File: config.mk
export PLATFORM = ihp-sg13g2
export DESIGN_NAME = vic_irq_arbiter
export DESIGN_NICKNAME = d
export VERILOG_FILES = /design/src/rtl/vic_pkg.sv /design/src/rtl/vic_prio_enc.sv /design/src/rtl/vic_irq_arbiter.sv
export SDC_FILE = /design/constraint.sdc
export NUM_CORES = 1
export LEC_CHECK = 0
export BUFFER_PORTS_ARGS = -buffer_cell sg13g2_buf_2
export CORE_UTILIZATION = 53
export CTS_CLUSTER_DIAMETER = 30
export DETAILED_ROUTE_END_ITERATION = 6
export PLACE_DENSITY = 0.82
export SYNTH_ARGS = -nofsm -noshare
export SYNTH_HDL_FRONTEND = slang
export SYNTH_HIERARCHICAL = 1
export SYNTH_SLANG_ARGS = --single-unit
export TNS_END_PERCENT = 10
File: constraint.sdc
create_clock -name clk -period 2.27 [get_ports clk]
set_input_delay 0.1135 -clock clk [delete_from_list [all_inputs] [get_ports clk]]
set_output_delay 0.1135 -clock clk [all_outputs]
set_load 0.02 [all_outputs]
File: src/rtl/vic_pkg.sv
`default_nettype none
// ============================================================================
// Module      : vic_pkg
// Description : Shared constants and FSM state encoding for the VIC
//               interrupt arbiter and its priority encoder.
// Revision    : 1.0 - initial release
// ============================================================================
package vic_pkg;

  localparam int NUM_IRQ    = 31;  // external lines, id 0 = highest priority
  localparam int ID_W       = 5;   // interrupt id width
  localparam int NEST_DEPTH = 4;   // max simultaneously in-service ISRs
  localparam int DEPTH_W    = 3;   // holds 0..NEST_DEPTH
  localparam int SP_W       = $clog2(NEST_DEPTH);

  // Reported as the current id when nothing is in service; it is above
  // every real id, so any candidate preempts an empty stack.
  localparam logic [ID_W-1:0] NO_IRQ_ID = 5'd31;

  typedef logic [0:0] state_t;
  localparam state_t ST_IDLE = 1'b0;
  localparam state_t ST_REQ  = 1'b1;

endpackage
`default_nettype wire

File: src/rtl/vic_prio_enc.sv
`default_nettype none
// ============================================================================
// Module      : vic_prio_enc
// Description : Fixed-priority encoder; returns the index of the lowest set
//               bit of req and a valid flag.
// Ports       : req   - request vector
//               valid - at least one bit of req is set
//               id    - index of the lowest set bit (0 when none)
// Revision    : 1.0 - initial release
// ============================================================================
module vic_prio_enc #(
  parameter int WIDTH    = 31,
  parameter int ID_WIDTH = 5
) (
  input  logic [WIDTH-1:0]    req,
  output logic                valid,
  output logic [ID_WIDTH-1:0] id
);

  // Scan from the top down so the lowest set index is the last to write.
  always_comb begin
    valid = |req;
    id    = '0;
    for (int i = WIDTH - 1; i >= 0; i--) begin
      if (req[i]) id = ID_WIDTH'(i);
    end
  end

endmodule
`default_nettype wire

File: src/rtl/vic_irq_arbiter.sv
`default_nettype none
// ============================================================================
// Module      : vic_irq_arbiter
// Description : Edge-detecting, fixed-priority interrupt scheduler with a
//               nesting stack and req/ack handshake to the VIC control unit.
// Ports       : clk, rst (async, active low)
//               i_ext, i_enable, i_pend_clr  - lines, enables, pending clear
//               i_vec_base                   - vector table base
//               o_irq_req/o_irq_id/o_isr_addr, i_irq_ack - request handshake
//               i_reti, o_reti_err           - ISR return / return underflow
//               o_pending, o_depth, o_cur_id - status
// Revision    : 1.0 - initial release
// ============================================================================
module vic_irq_arbiter
  import vic_pkg::*;
(
  input  logic               clk,
  input  logic               rst,
  input  logic [NUM_IRQ-1:0] i_ext,
  input  logic [NUM_IRQ-1:0] i_enable,
  input  logic [NUM_IRQ-1:0] i_pend_clr,
  input  logic [31:0]        i_vec_base,
  output logic               o_irq_req,
  output logic [ID_W-1:0]    o_irq_id,
  output logic [31:0]        o_isr_addr,
  input  logic               i_irq_ack,
  input  logic               i_reti,
  output logic [NUM_IRQ-1:0] o_pending,
  output logic [DEPTH_W-1:0] o_depth,
  output logic [ID_W-1:0]    o_cur_id,
  output logic               o_reti_err
);

  logic [NUM_IRQ-1:0] r_sync1, r_sync2, r_prev, r_pending;
  logic [NUM_IRQ-1:0] w_edge, w_masked, w_ack_mask;
  state_t             r_state;
  logic               r_irq_req, r_reti_err;
  logic [ID_W-1:0]    r_irq_id;
  logic [ID_W-1:0]    r_stack [NEST_DEPTH];
  logic [DEPTH_W-1:0] r_depth;

  logic               w_cand_valid, w_eligible, w_ack_fire, w_empty, w_pop;
  logic [ID_W-1:0]    w_cand_id, w_cur_id;
  logic [SP_W-1:0]    w_top_idx, w_push_idx;
  logic               w_unused_base;

  assign w_unused_base = ^i_vec_base[1:0];

  // ---------------- synchroniser + rising-edge detect ----------------
  assign w_edge = r_sync2 & ~r_prev;

  always_ff @(posedge clk or negedge rst) begin
    if (!rst) begin
      r_sync1 <= '0;
      r_sync2 <= '0;
      r_prev  <= '0;
    end else begin
      r_sync1 <= i_ext;
      r_sync2 <= r_sync1;
      r_prev  <= r_sync2;
    end
  end

  // ---------------- pending register ----------------
  assign w_ack_fire = (r_state == ST_REQ) && i_irq_ack;
  assign w_ack_mask = w_ack_fire ? (NUM_IRQ'(1) << r_irq_id) : '0;

  // A new edge wins over a same-cycle software clear or ack clear.
  always_ff @(posedge clk or negedge rst) begin
    if (!rst) r_pending <= '0;
    else      r_pending <= w_edge | (r_pending & ~(i_pend_clr | w_ack_mask));
  end

  // ---------------- candidate selection ----------------
  assign w_masked = r_pending & i_enable;

  vic_prio_enc #(
    .WIDTH    (NUM_IRQ),
    .ID_WIDTH (ID_W)
  ) u_prio_enc (
    .req   (w_masked),
    .valid (w_cand_valid),
    .id    (w_cand_id)
  );

  assign w_eligible = w_cand_valid && (w_cand_id < w_cur_id) &&
                      (r_depth < DEPTH_W'(NEST_DEPTH));

  // ---------------- in-service stack ----------------
  assign w_empty   = (r_depth == '0);
  assign w_pop     = i_reti && !w_empty;
  assign w_top_idx = SP_W'(r_depth - DEPTH_W'(1));
  // Pop-then-push in one cycle overwrites the current top in place.
  assign w_push_idx = w_pop ? w_top_idx : r_depth[SP_W-1:0];
  assign w_cur_id   = w_empty ? NO_IRQ_ID : r_stack[w_top_idx];

  always_ff @(posedge clk or negedge rst) begin
    if (!rst) begin
      for (int i = 0; i < NEST_DEPTH; i++) r_stack[i] <= '0;
      r_depth    <= '0;
      r_reti_err <= 1'b0;
    end else begin
      r_reti_err <= i_reti && w_empty;
      if (w_ack_fire) r_stack[w_push_idx] <= r_irq_id;
      case ({w_ack_fire, w_pop})
        2'b10:   r_depth <= r_depth + DEPTH_W'(1);
        2'b01:   r_depth <= r_depth - DEPTH_W'(1);
        default: r_depth <= r_depth;
      endcase
    end
  end

  // ---------------- request FSM ----------------
  // Once in REQ the id is frozen until ack; nothing withdraws the request.
  always_ff @(posedge clk or negedge rst) begin
    if (!rst) begin
      r_state   <= ST_IDLE;
      r_irq_req <= 1'b0;
      r_irq_id  <= '0;
    end else begin
      case (r_state)
        ST_IDLE: begin
          if (w_eligible) begin
            r_irq_req <= 1'b1;
            r_irq_id  <= w_cand_id;
            r_state   <= ST_REQ;
          end
        end
        ST_REQ: begin
          if (i_irq_ack) begin
            r_irq_req <= 1'b0;
            r_state   <= ST_IDLE;
          end
        end
        default: r_state <= ST_IDLE;
      endcase
    end
  end

  assign o_irq_req  = r_irq_req;
  assign o_irq_id   = r_irq_id;
  assign o_isr_addr = {i_vec_base[31:2], 2'b00} +
                      {{(30-ID_W){1'b0}}, r_irq_id, 2'b00};
  assign o_pending  = r_pending;
  assign o_depth    = r_depth;
  assign o_cur_id   = w_cur_id;
  assign o_reti_err = r_reti_err;

endmodule
`default_nettype wire

Word level (Yosys, flattened, before mapping). Index checks and enable logic that the tools add are counted.

Register bits after elaboration: 155. Output and inout port bits: 78.

Add/sub/neg operators: 3. $lt $le $gt $ge: 5. Equality and inequality tests: 4. Shift operators: 1. Mux-type cells: 47. Bitwise logic cells: 10. Reduce and logical (&&, ||, !) cells: 12.

Operator list (count): $mux W5 (35); $and A31 B31 Y31 (3); $not A31 Y31 (2); $or A31 B31 Y31 (2); $add A32 B7 Y32 (1); $mux W31 (1); $reduce_or A31 Y1 (1); $shl A1 B5 Y31 const A (1); $bwmux W20 (1); $bmux W5 S2 (1); $demux W5 S2 (1); $ge A3 B3 Y1 const B (2); $logic_and A1 B1 Y1 (6); $not A2 Y3 (2); $pmux W3 S2 (1); $lt A5 B5 Y1 (1); $mux W1 (4); $ne A2 B2 Y1 const B (2); $pmux W1 S2 (2); $reduce_and A2 Y1 (2); $add A3 B1 Y3 const B (1); $logic_not A3 Y1 (1); $lt A3 B1 Y1 const B (1); $lt A3 B3 Y1 const B (1); 7 further kinds (7).

Depth between registers and ports, before layout. Gate-level depths: netlist of run 1.

Word-level depth: 37. Depth in mapped cells: 13.

By module. The synthesis of run 1 kept the hierarchy.

Modules (own cells, without submodules): vic_irq_arbiter (instances 1, cells each 546, area an instance 11630.2 um^2, sequential area each 7593.3 um^2); vic_prio_enc (instances 1, cells each 71, area an instance 698.5 um^2, sequential area each 0.0 um^2).

Worst setup path after synthesis of run 1. Ideal clock, no wire load.

Kind: reg2reg. Start: register r_pending[11] (netlist: o_pending[11]). End: register r_irq_id[3] (netlist: o_irq_id[3]). Data arrival time: 1.551 ns. Data required time: 2.147 ns. Path slack: 0.596 ns. Stages on the path, launching flop included: 14. Period minus slack after synthesis: 1.674 ns. Cell sequence: dfrbpq_1 -> and2_1 -> or2_1 -> nor3_2 -> nand2_1 -> inv_1 -> a21oi_1 -> or2_1 -> a221oi_1 -> o21ai_1 -> and3_1 -> a221oi_1 -> buf_2 -> mux2_1.

Word-level cells in the longest chain between the ends: 17. Elaborated cells between the ends (all ways): 18.

Ends and longest elaborated chain: start: declaration (RTL line vic_irq_arbiter.sv:34) `logic [NUM_IRQ-1:0] r_sync1, r_sync2, r_prev, r_pending;`; start signal: assignment (RTL line vic_irq_arbiter.sv:71) `else r_pending <= w_edge | (r_pending & ~(i_pend_clr | w_ack_mask));`; $and A31 B31 Y31 * (RTL line vic_irq_arbiter.sv:75) `assign w_masked = r_pending & i_enable;`; named net w_masked[11] (RTL line vic_irq_arbiter.sv:35) `logic [NUM_IRQ-1:0] w_edge, w_masked, w_ack_mask;`; $mux W5 * (12 in a row) (RTL line vic_prio_enc.sv:25) `if (req[i]) id = ID_WIDTH'(i);`; named net w_cand_id[3] (RTL line vic_irq_arbiter.sv:43) `logic [ID_W-1:0] w_cand_id, w_cur_id;`; $lt A5 B5 Y1 (RTL line vic_irq_arbiter.sv:86) `assign w_eligible = w_cand_valid && (w_cand_id < w_cur_id) &&`; $logic_and A1 B1 Y1 (2 in a row) (RTL line vic_irq_arbiter.sv:86); $reduce_and A2 Y1 (no source line); end signal: assignment (RTL line vic_irq_arbiter.sv:125) `r_irq_id <= w_cand_id;`; end: declaration (RTL line vic_irq_arbiter.sv:38) `logic [ID_W-1:0] r_irq_id;`.

The timed path passes the listed nets; every way through them passes the cells marked *. A chain may end at the register's enable or synchronous reset.

Worst setup path in the final report of run 1.
Start: register r_pending[27] (netlist: o_pending[27]). End: register r_state.

Word-level cells in the longest chain between the ends: 34. Elaborated cells between the ends (all ways): 35.

Ends and longest elaborated chain: $and A31 B31 Y31 (RTL line vic_irq_arbiter.sv:75); named net w_masked[27] (RTL line vic_irq_arbiter.sv:35); $mux W5 (28 in a row) (RTL line vic_prio_enc.sv:25); named net w_cand_id[3] (RTL line vic_irq_arbiter.sv:43); $lt A5 B5 Y1 (RTL line vic_irq_arbiter.sv:86); $logic_and A1 B1 Y1 (2 in a row) (RTL line vic_irq_arbiter.sv:86); $mux W1 (RTL line vic_irq_arbiter.sv:123) `if (w_eligible) begin`; $pmux W1 S2 (RTL line vic_irq_arbiter.sv:121) `case (r_state)`; end signal: assignment (RTL line vic_irq_arbiter.sv:117) `r_state <= ST_IDLE;`; end signal: assignment (RTL line vic_irq_arbiter.sv:126) `r_state <= ST_REQ;`; end signal: assignment (RTL line vic_irq_arbiter.sv:132) `r_state <= ST_IDLE;`; end: declaration (RTL line vic_irq_arbiter.sv:36) `state_t r_state;`.

The timed path passes the listed nets, and every way through them passes these cells.

==> results of run 1 <==
[report_power, final]
group	switching (mW)	internal [mW]	total, mW
Clock	0.946	2.09	3.04
Combinational	0.927	0.765	1.69
Sequential	0.146	4.05	4.20
[worst max-delay path by stage]
stage	to	cells past startpoint	from
after floorplan	o_irq_id[3]	13	o_pending[11]
after global placement	o_irq_id[3]	11	o_pending[27]
after detailed placement	o_irq_id[3]	11	o_pending[27]
after CTS	o_isr_addr[13]	9	o_irq_id[2]
after global routing	o_irq_id[3]	12	o_pending[12]
final	r_state	12	o_pending[27]
[flip-flops by register name (all words and copies together), names as in the netlist]
register / cells
o_depth: 3
o_irq_id: 5
o_irq_req: 1
o_pending: 31
o_reti_err: 1
r_prev: 31
r_stack: 20
r_state: 1
r_sync1: 31
r_sync2: 31
[cell type report]
class,count,area [µm²]
Clock buffer,49,1500
Clock inverter,5,27.2
Fill cell,831,5580
Inverter,46,252
Multi-Input combinational cell,392,4280
Sequential cell,155,7590
Tie cell,2,14.5
Timing Repair Buffer,306,3180
[timing repair]
action | CTS | global route
hold buffers | 64 | 1
endpoints found under the setup margin | 0 | 2
gates resized for setup | 0 | 1
endpoints found under the hold margin | 66 | 1
[worst register-to-register path, stage delays in order, from the launching register on]
cell and delay (ps):
dfrbpq_1 200, and2_1 130, nor4_2 200, nand2_1 90, nand3_1 50, a21oi_1 170
nor2b_1 120, a221oi_1 170, o21ai_1 110, and2_1 110, a221oi_1 420, buf_1 170
nand2b_1 80
[cells by family after synthesis]
family | after synthesis
AOI/OAI and AO/OA | 99
xor gates and xnor gates | 35
buffers and inverters | 69
DFF | 155
muxes | 32
other | 1
and+or+nand+nor | 226
[stage by stage]
step                worst slack (ps)  power, mW  hold slack (ps)
global placement                 333       5.74              184
floorplan                        596       5.21              146
CTS                              175       8.90             1.68
global route                    4.54       9.22              186
detailed placement               230       5.81              184
finish                           136       8.93              183
[routing by layer]
layer,up-vias,wire length (µm),track usage
Metal5,-,31,0
Metal4,5,1870,0.0112
Metal3,261,12200,0.161
Metal2,2816,16000,0.295
Metal1,2894,-,-
[cell usage after synthesis, types with 13 or more instances]
master	count	area, µm²
dfrbpq_1	155	7590
o21ai_1	74	671
inv_1	45	245
and2_1	37	336
nor2b_1	37	336
xnor2_1	29	421
mux2_1	27	490
nand2_1	24	174
nor2_1	24	174
nand2b_1	21	191
nand3_1	20	181
buf_1	15	109
a21oi_1	13	118
nor3_1	13	118
==> impl_metrics.tcl, run 1 <==
set metrics [dict create \
    outcome "finished, violations left" \
    violations "max-fanout violations" \
    start_kind "register" \
    layout-drive-gt1-share 0.275 \
    synth_compound_area_frac 0.0768 \
    dp_hpwl_um 21100 \
    ff2ff_path_depth 12 \
    drv_fanout 1 \
    grt_pass1_wl_um 44600 \
    routed_wl_um 30000 \
    dp_cells 836 \
    maxCapViolCount 0 \
    path_delay_family "compound AO/OA/AOI/OAI gates" \
    antenna_found_initial 0 \
    min_path_type "in -> reg" \
    worstMarginPinSlew_ps 476 \
    synthCells 617 \
    mostFrequentLayoutCell "buf_2" \
    synth_cell_type_count 36 \
    synth_area_mm2 0.0123 \
    slew_violations 0 \
    final_cell_mix "203 x buf_2, 155 x dfrbpq_1, 74 x o21ai_1, 65 x dlygate4sd3_1, 50 x inv_1" \
    worst_r2r_endpoint "r_state" \
    vias 5976 \
    cts_num_sinks 155 \
    synth-seq-cells 155 \
    cp_data_required_time_ps 2510 \
    finalNonFillerCells 955 \
    finalHoldViolCount 0 \
    hold_end "o_irq_id[0]" \
    finalClockSkew_ps 8.25 \
    p_leak_nw 518 \
    postCtsSetupRepairBufs 0 \
    antenna_left 0 \
    finalSetupTns_ps 0 \
    path_clk_slew_ps 20 \
    hp-start "i_enable[0]" \
    dieArea_mm2 0.0352 \
    clk_latency_ps 370 \
    clockBufferDepth 3 \
    slew_headroom 0.810 \
    rrSetupSlack_ps 140 \
    synthSimpleGateAreaFrac 0.174 \
    cp_max_fo 6 \
    synthMuxAreaShare 0.0552 \
    hold_depth 4 \
    yosys_warnings 4 \
    post_dp_cell_area_mm2 0.0143 \
    setup_viol 0 \
    seq_area_frac_synth 0.616 \
    root_buffer "buf_8" \
    dieHeight_um 188 \
    synthFlopType "dfrbpq_1" \
    post-route-drc-count 0 \
    cts_max_level 5 \
    grt.overflow.total 0 \
    path_buf_inv 1 \
    max_stage_delay_ps 420 \
    fin_area_mm2 0.0169 \
    crit_path_end_kind "register" \
    cts_made_buffers 49 \
    start_util 0.550 \
    wl_per_cell_um 31.4 \
    synth_comb_area_leader "simple AND/OR/NAND/NOR gates" \
    die_x_um 188 \
    grt_pass1_vias 5953 \
    area_growth_pct 36.7 \
    io_pins 207 \
    grt_setup_unrepaired "false" \
    firstDrtPassIters 4 \
    min_period_ps 2130 \
    viasPerCell 6.26 \
    r2r_start "o_pending[27]" \
    layout.nets 1081 \
    syn_avg_cell_area_um2 20.0 \
    fp.coreArea_mm2 0.0224 \
    crit_path_top_delay_cell "a221oi_1" \
    max_freq_ghz 0.469 \
    cts_tree "done" \
    grtUsageTotal 0.113 \
    post-route-period-util 0.940 \
    crit_chain "and2_1 -> nor4_2 -> nand2_1 -> nand3_1 -> a21oi_1 -> nor2b_1 -> a221oi_1 -> o21ai_1 -> and2_1 -> a221oi_1 -> buf_1 -> nand2b_1" \
    port_buffers 202 \
    grt_max_degree 17 \
    drt_iter0_markers 449 \
    yosys.area_share.xor_xnor 0.0412 \
    fp-row-count 39 \
    gp_congestion 0.632 \
    fin_util 0.751 \
    tap_cells 0 \
    p_per_area_mw_per_mm2 530 \
    critPathKind "reg -> reg" \
    ir_drop_mv 4.75 \
    arrival_ps 2380 \
    antennaDiodeCount 0 \
]
Note: power is estimated with default switching activity, not from simulation.
==> inputs of run 2 (changes only) <==
==> constraint.sdc (replaced) <==
create_clock -name clk -period 2.27 [get_ports clk]
set_input_delay 0.227 -clock clk [delete_from_list [all_inputs] [get_ports clk]]
set_output_delay 0.227 -clock clk [all_outputs]
set_load 0.02 [all_outputs]
==> run 2 against run 1 <==
The flow still finishes with violations (max-fanout violations). Fmax grew 4.9%. Combinational power shrank 3%. Die area did not move. Critical endpoint is now o_isr_addr[26]. Total power down 0.90%. Count of clock-buffer cells in the layout unchanged. Clock skew is 2.4 ps lower. Final cell count fell by 3.1%. Global-route usage fell by 0.46 points. Register-to-register slack better by 150 ps.
==> impl_metrics.tcl, run 2 (synthesized netlist as in run 1, its figures left out) <==
set metrics [dict create \
    grt_setup_unrepaired "false" \
    path_delay_family "simple AND/OR/NAND/NOR gates" \
    clk_latency_ps 370 \
    ff2ff_path_depth 13 \
    cts_made_buffers 49 \
    p_int_mw 6.88 \
    worst_r2r_endpoint "o_irq_id[3]" \
    grt_max_degree 17 \
    cts_max_level 5 \
    layout-drive-gt1-share 0.284 \
    port_buffers 202 \
    rrSetupSlack_ps 290 \
    finalClockSkew_ps 5.89 \
    critPathKind "reg -> out" \
    final_cell_mix "203 x buf_2, 155 x dfrbpq_1, 74 x o21ai_1, 50 x inv_1, 42 x buf_1" \
    outcome "finished, violations left" \
    drv_fanout 1 \
    power_frac_comb 0.186 \
    mostFrequentLayoutCell "buf_2" \
    switching_share 0.223 \
    violations "max-fanout violations" \
    p_leak_nw 534 \
    post-route-drc-count 0 \
    worstMarginPinSlew_ps 482 \
    post-route-period-util 0.896 \
    fp-row-count 39 \
    arrival_ps 1810 \
    max_stage_delay_ps 310 \
    crit_path_top_delay_cell "nor4_2" \
    clockBufferDepth 3 \
    start_kind "register" \
    dieArea_mm2 0.0352 \
    io_pins 207 \
    wl_per_cell_um 30.5 \
    min_period_ps 2030 \
    cp_max_fo 6 \
    antenna_left 0 \
    grtUsageTotal 0.108 \
    dp_hpwl_um 21700 \
    finalSetupTns_ps 0 \
    postLayoutSetupSlackWorst_ps 236 \
    path_clk_slew_ps 30 \
    p_per_area_mw_per_mm2 542 \
    p_sw_mw 1.97 \
    vias 5742 \
    gp_congestion 0.628 \
    viasPerCell 6.21 \
    tap_cells 0 \
    die_x_um 188 \
    hold_depth 4 \
    antenna_found_initial 0 \
    cts_tree "done" \
    min_path_type "in -> reg" \
    path_buf_inv 1 \
    dp_worst_setup_slack_ps 266 \
    r2r_start "o_pending[11]" \
    grt_pass1_vias 5917 \
    postCtsSetupRepairBufs 0 \
    dieHeight_um 188 \
    slew_violations 0 \
    routed_wl_um 28200 \
    fillers 887 \
    drt_iter0_markers 472 \
    cts_num_sinks 155 \
    start_util 0.550 \
    firstDrtPassIters 4 \
    fp.coreArea_mm2 0.0224 \
    cp_data_required_time_ps 2040 \
    ir_drop_mv 8.19 \
    max_freq_ghz 0.492 \
    grt.overflow.total 0 \
    hold_end "o_pending[28]" \
    crit_path_end_kind "output pin" \
    hp-start "i_pend_clr[28]" \
    crit_chain "a22oi_1 -> nor3_1 -> a21oi_1 -> nor4_2 -> nand4_1 -> xnor2_1 -> buf_2" \
    setup_viol 0 \
    root_buffer "buf_8" \
    p_seq_frac 0.476 \
    maxCapViolCount 0 \
    antennaDiodeCount 0 \
    pwr-share-clk 0.338 \
    slew_headroom 0.808 \
    area_growth_pct 32.4 \
    finalHoldViolCount 0 \
    layout.nets 1051 \
    grt_pass1_wl_um 43600 \
]
[run 2: cell types whose count changed in the layout (fill, tap and decap cells not counted), sizes merged]
cell	change
dlygate4sd3	-34
buf	+4
[run 2: layout make-up]
class	count	area, µm²	share of cell area
multi-input combinational	392	4280	0.262
timing repair buffer	276	2650	0.162
inverter	46	252	0.0154
tie	2	14.5	0.000889
clock inverter	5	27.2	0.00167
sequential	155	7590	0.465
clock buffer	49	1500	0.0921
[run 2: timing repair]
| item | in CTS | in global routing |
|---|---|---|
| endpoints found under the hold margin | 31 | 0 |
| hold buffers | 31 | 0 |
| endpoints found under the setup margin | 0 | 7 |
| resized for setup | 0 | 1 |
[run 2: per-layer routing]
metal   up-vias  GRT usage  wire length (µm)
Metal5        -          0                24
Metal4        3    0.00628              1190
Metal3      185      0.161             12000
Metal2     2720      0.279             15000
Metal1     2834          -                 -
[run 2: how the worst max path moves through the flow]
stage	end	depth (start not counted)	slack [ps]	start
after global placement	o_irq_id[3]	14	340	i_enable[12]
after detailed placement	o_irq_id[3]	14	270	i_enable[12]
final	o_isr_addr[26]	7	240	o_irq_id[1]
after CTS	o_isr_addr[15]	8	80	o_irq_id[0]
after global routing	o_isr_addr[12]	8	60	o_irq_id[0]
after floorplan	o_irq_id[3]	13	600	o_pending[11]
[run 2: power groups by stage]
stage	logic (mW)	registers, mW	clock network [mW]
2_1_floorplan	0.988	4.22	0
3_3_place_gp	1.53	4.22	0
3_5_place_dp	1.59	4.23	0
4_1_cts	1.63	4.21	3.01
5_1_grt	1.76	4.24	3.14
6_report	1.64	4.22	2.99
[run 2: per-stage QoR]
step           hold WS [ps]  instances   util  cell area, µm²  power [mW]
6_report               58.6        925  0.728           16300        8.85
5_1_grt                41.0        925  0.728           16300        9.15
4_1_cts                37.2        925  0.727           16300        8.86
3_5_place_dp            184        840  0.637           14300        5.82
3_3_place_gp            184        840  0.637           14300        5.75
2_1_floorplan           184        618      -           12300        5.21
[run 2: worst reg2reg max path: stages (launching register included)]
cell	delay, ps
dfrbpq_1	210
and2_1	110
or2_1	140
nor3_2	100
nand2_1	80
inv_1	40
a21oi_1	160
nor2b_1	120
a221oi_1	150
o21ai_1	100
and2_1	110
a221oi_1	200
buf_1	160
mux2_1	180
==> inputs of run 3 (changes only) <==
CORE_MARGIN = 30   (was unset)
CORE_UTILIZATION = 48   (was 53)
PLACE_DENSITY = 0.79   (was 0.82)
clock period = 1.8 ns   (was 2.27 ns; I/O delays follow)
==> run 3 against run 2 <==
Sequential share of layout area down 1.4 points. The flow still finishes with violations (max-fanout violations). Setup slack worse by 230 ps. Final area up 3.2%. Total power up 28%. First-iteration DRC count down 30%. Final cell count up 5.4%. Combinational power up 34%. Utilization down 6.4 points. Flip-flop and latch count unchanged. Count of clock-buffer cells in the layout unchanged.
==> impl_metrics.tcl, run 3 (synthesized netlist as in run 1, its figures left out) <==
set metrics [dict create \
    outcome "finished, violations left" \
    violations "max-fanout violations" \
    post-route-drc-count 0 \
    cts_max_level 5 \
    path_delay_family "simple AND/OR/NAND/NOR gates" \
    r2r_start "o_pending[23]" \
    wl_per_cell_um 33.0 \
    path_buf_inv 2 \
    critPathKind "reg -> reg" \
    antenna_left 0 \
    p_leak_nw 687 \
    layout-drive-gt1-share 0.292 \
    grt_setup_unrepaired "true" \
    p_sw_mw 2.59 \
    dp_hpwl_um 23200 \
    drv_fanout 1 \
    root_buffer "buf_8" \
    crit_path_top_delay_cell "nor4_2" \
    crit_path_end_kind "register" \
    arrival_ps 2040 \
    die_x_um 220 \
    cp_num_cells 11 \
    grt_pass1_vias 5791 \
    min_path_type "in -> reg" \
    tap_cells 0 \
    post-route-period-util 0.999 \
    slew_violations 0 \
    antenna_found_initial 0 \
    cp_max_fo 6 \
    hp-start "i_pend_clr[2]" \
    grt_max_degree 17 \
    finalHoldViolCount 0 \
    crit_chain "and2_1 -> nor4_2 -> nand4_1 -> nor2b_2 -> inv_1 -> or2_1 -> nand3_1 -> and2_1 -> a221oi_1 -> buf_4 -> mux2_1" \
    switching_share 0.229 \
    fp-row-count 42 \
    cts_tree "done" \
    rrSetupSlack_ps 2 \
    port_buffers 202 \
    cts_made_buffers 49 \
    clk_latency_ps 370 \
    maxCapViolCount 0 \
    worstMarginPinSlew_ps 412 \
    max_stage_delay_ps 200 \
    dieArea_mm2 0.0485 \
    dieHeight_um 220 \
    clockBufferDepth 3 \
    grt.overflow.total 0 \
    mostFrequentLayoutCell "buf_2" \
    setup_viol 0 \
    cts_num_sinks 155 \
    slew_headroom 0.836 \
    p_per_area_mw_per_mm2 674 \
    path_clk_slew_ps 20 \
    viasPerCell 5.91 \
    finalClockSkew_ps 16.0 \
    p_int_mw 8.76 \
    ff2ff_path_depth 11 \
    layout.nets 1101 \
    hold_depth 4 \
    start_util 0.486 \
    grtUsageTotal 0.0864 \
    area_growth_pct 36.6 \
    finalSetupTns_ps 0 \
    final_cell_mix "207 x buf_2, 149 x dfrbpq_1, 78 x buf_1, 74 x o21ai_1, 50 x inv_1" \
    cp_data_required_time_ps 2050 \
    dp_worst_setup_slack_ps -64.8 \
    routed_wl_um 32200 \
    hold_end "o_pending[2]" \
    worst_r2r_endpoint "o_irq_id[2]" \
    min_period_ps 1800 \
    io_pins 207 \
    power_frac_comb 0.193 \
    holdWs_ps 15.7 \
    crit_top_cell "and2_1" \
    firstDrtPassIters 4 \
    pwr-share-clk 0.339 \
    ir_drop_mv 23.1 \
    antennaDiodeCount 0 \
    vias 5762 \
    max_freq_ghz 0.556 \
    gp_congestion 0.597 \
    fp.coreArea_mm2 0.0254 \
    drt_iter0_markers 332 \
    start_kind "register" \
    postLayoutSetupSlackWorst_ps 2.08 \
    p_seq_frac 0.468 \
    grt_pass1_wl_um 46000 \
]
==> run 3: cell types whose count changed in the layout (fill, tap and decap cells not counted), moves of 3 or more <==
cell	delta
buf_2	+4
dfrbpq_1	-6
buf_1	+36
and2_2	+3
dfrbpq_2	+6
and2_1	-3
dlygate4sd3_1	+8
==> run 3: worst max path at each step <==
stage	start	endpoint	slack [ps]
detailed placement	i_enable[12]	o_irq_id[0]	-60
global placement	i_enable[12]	o_irq_id[1]	3
finish	o_pending[23]	o_irq_id[2]	2
CTS	o_irq_id[4]	o_isr_addr[13]	2
floorplan	o_pending[11]	o_irq_id[3]	130
global route	o_pending[10]	o_irq_id[1]	-90
==> run 3: final cells by class <==
class                           count  area, µm²
Clock buffer                       49       1500
Clock inverter                      5       27.2
Fill cell                        1128       8530
Inverter                           46        252
Multi-Input combinational cell    392       4330
Sequential cell                   155       7600
Tie cell                            2       14.5
Timing Repair Buffer              326       3110
==> run 3: repair_timing <==
item                       4_1_cts  5_1_grt
pin swaps                        1       17
hold endpoints to repair        37        2
setup endpoints to repair       20       27
hold buffers                    37        2
gates resized for setup          4       16
setup buffers                    5       13
gates cloned                     0        0
==> run 3: metrics by stage <==
| stage | utilization | total power [mW] | instances | area (µm²) |
|---|---|---|---|---|
| finish | 0.664 | 11.4 | 975 | 16800 |
| global route | 0.664 | 11.7 | 975 | 16800 |
| CTS | 0.656 | 11.3 | 960 | 16700 |
| detailed placement | 0.570 | 7.42 | 864 | 14500 |
| global placement | 0.570 | 7.38 | 864 | 14500 |
| floorplan | - | 6.57 | 618 | 12300 |
==> run 3: worst register-to-register path: stages, from the launching register on <==
cell and delay, ps:
dfrbpq_1 190, and2_1 130, nor4_2 200, nand4_1 190
nor2b_2 130, inv_1 60, or2_1 80, nand3_1 110
and2_1 110, a221oi_1 160, buf_4 150, mux2_1 160
==> run 3: per-layer routing <==
metal / part of all wire / track usage / routed length, µm
Metal4: 0.038 / 0.00324 / 1240
Metal3: 0.41 / 0.127 / 13200
Metal5: 0 / 0 / 0
Metal2: 0.55 / 0.226 / 17800
==> run 3: power by group through the flow <==
stage          sequential (mW)  combinational, mW  clock [mW]
4_1_cts                   5.30               2.16        3.83
6_report                  5.31               2.19        3.85
3_3_place_gp              5.32               2.06           0
5_1_grt                   5.35               2.36        4.02
3_5_place_dp              5.33               2.09           0
2_1_floorplan             5.32               1.25           0
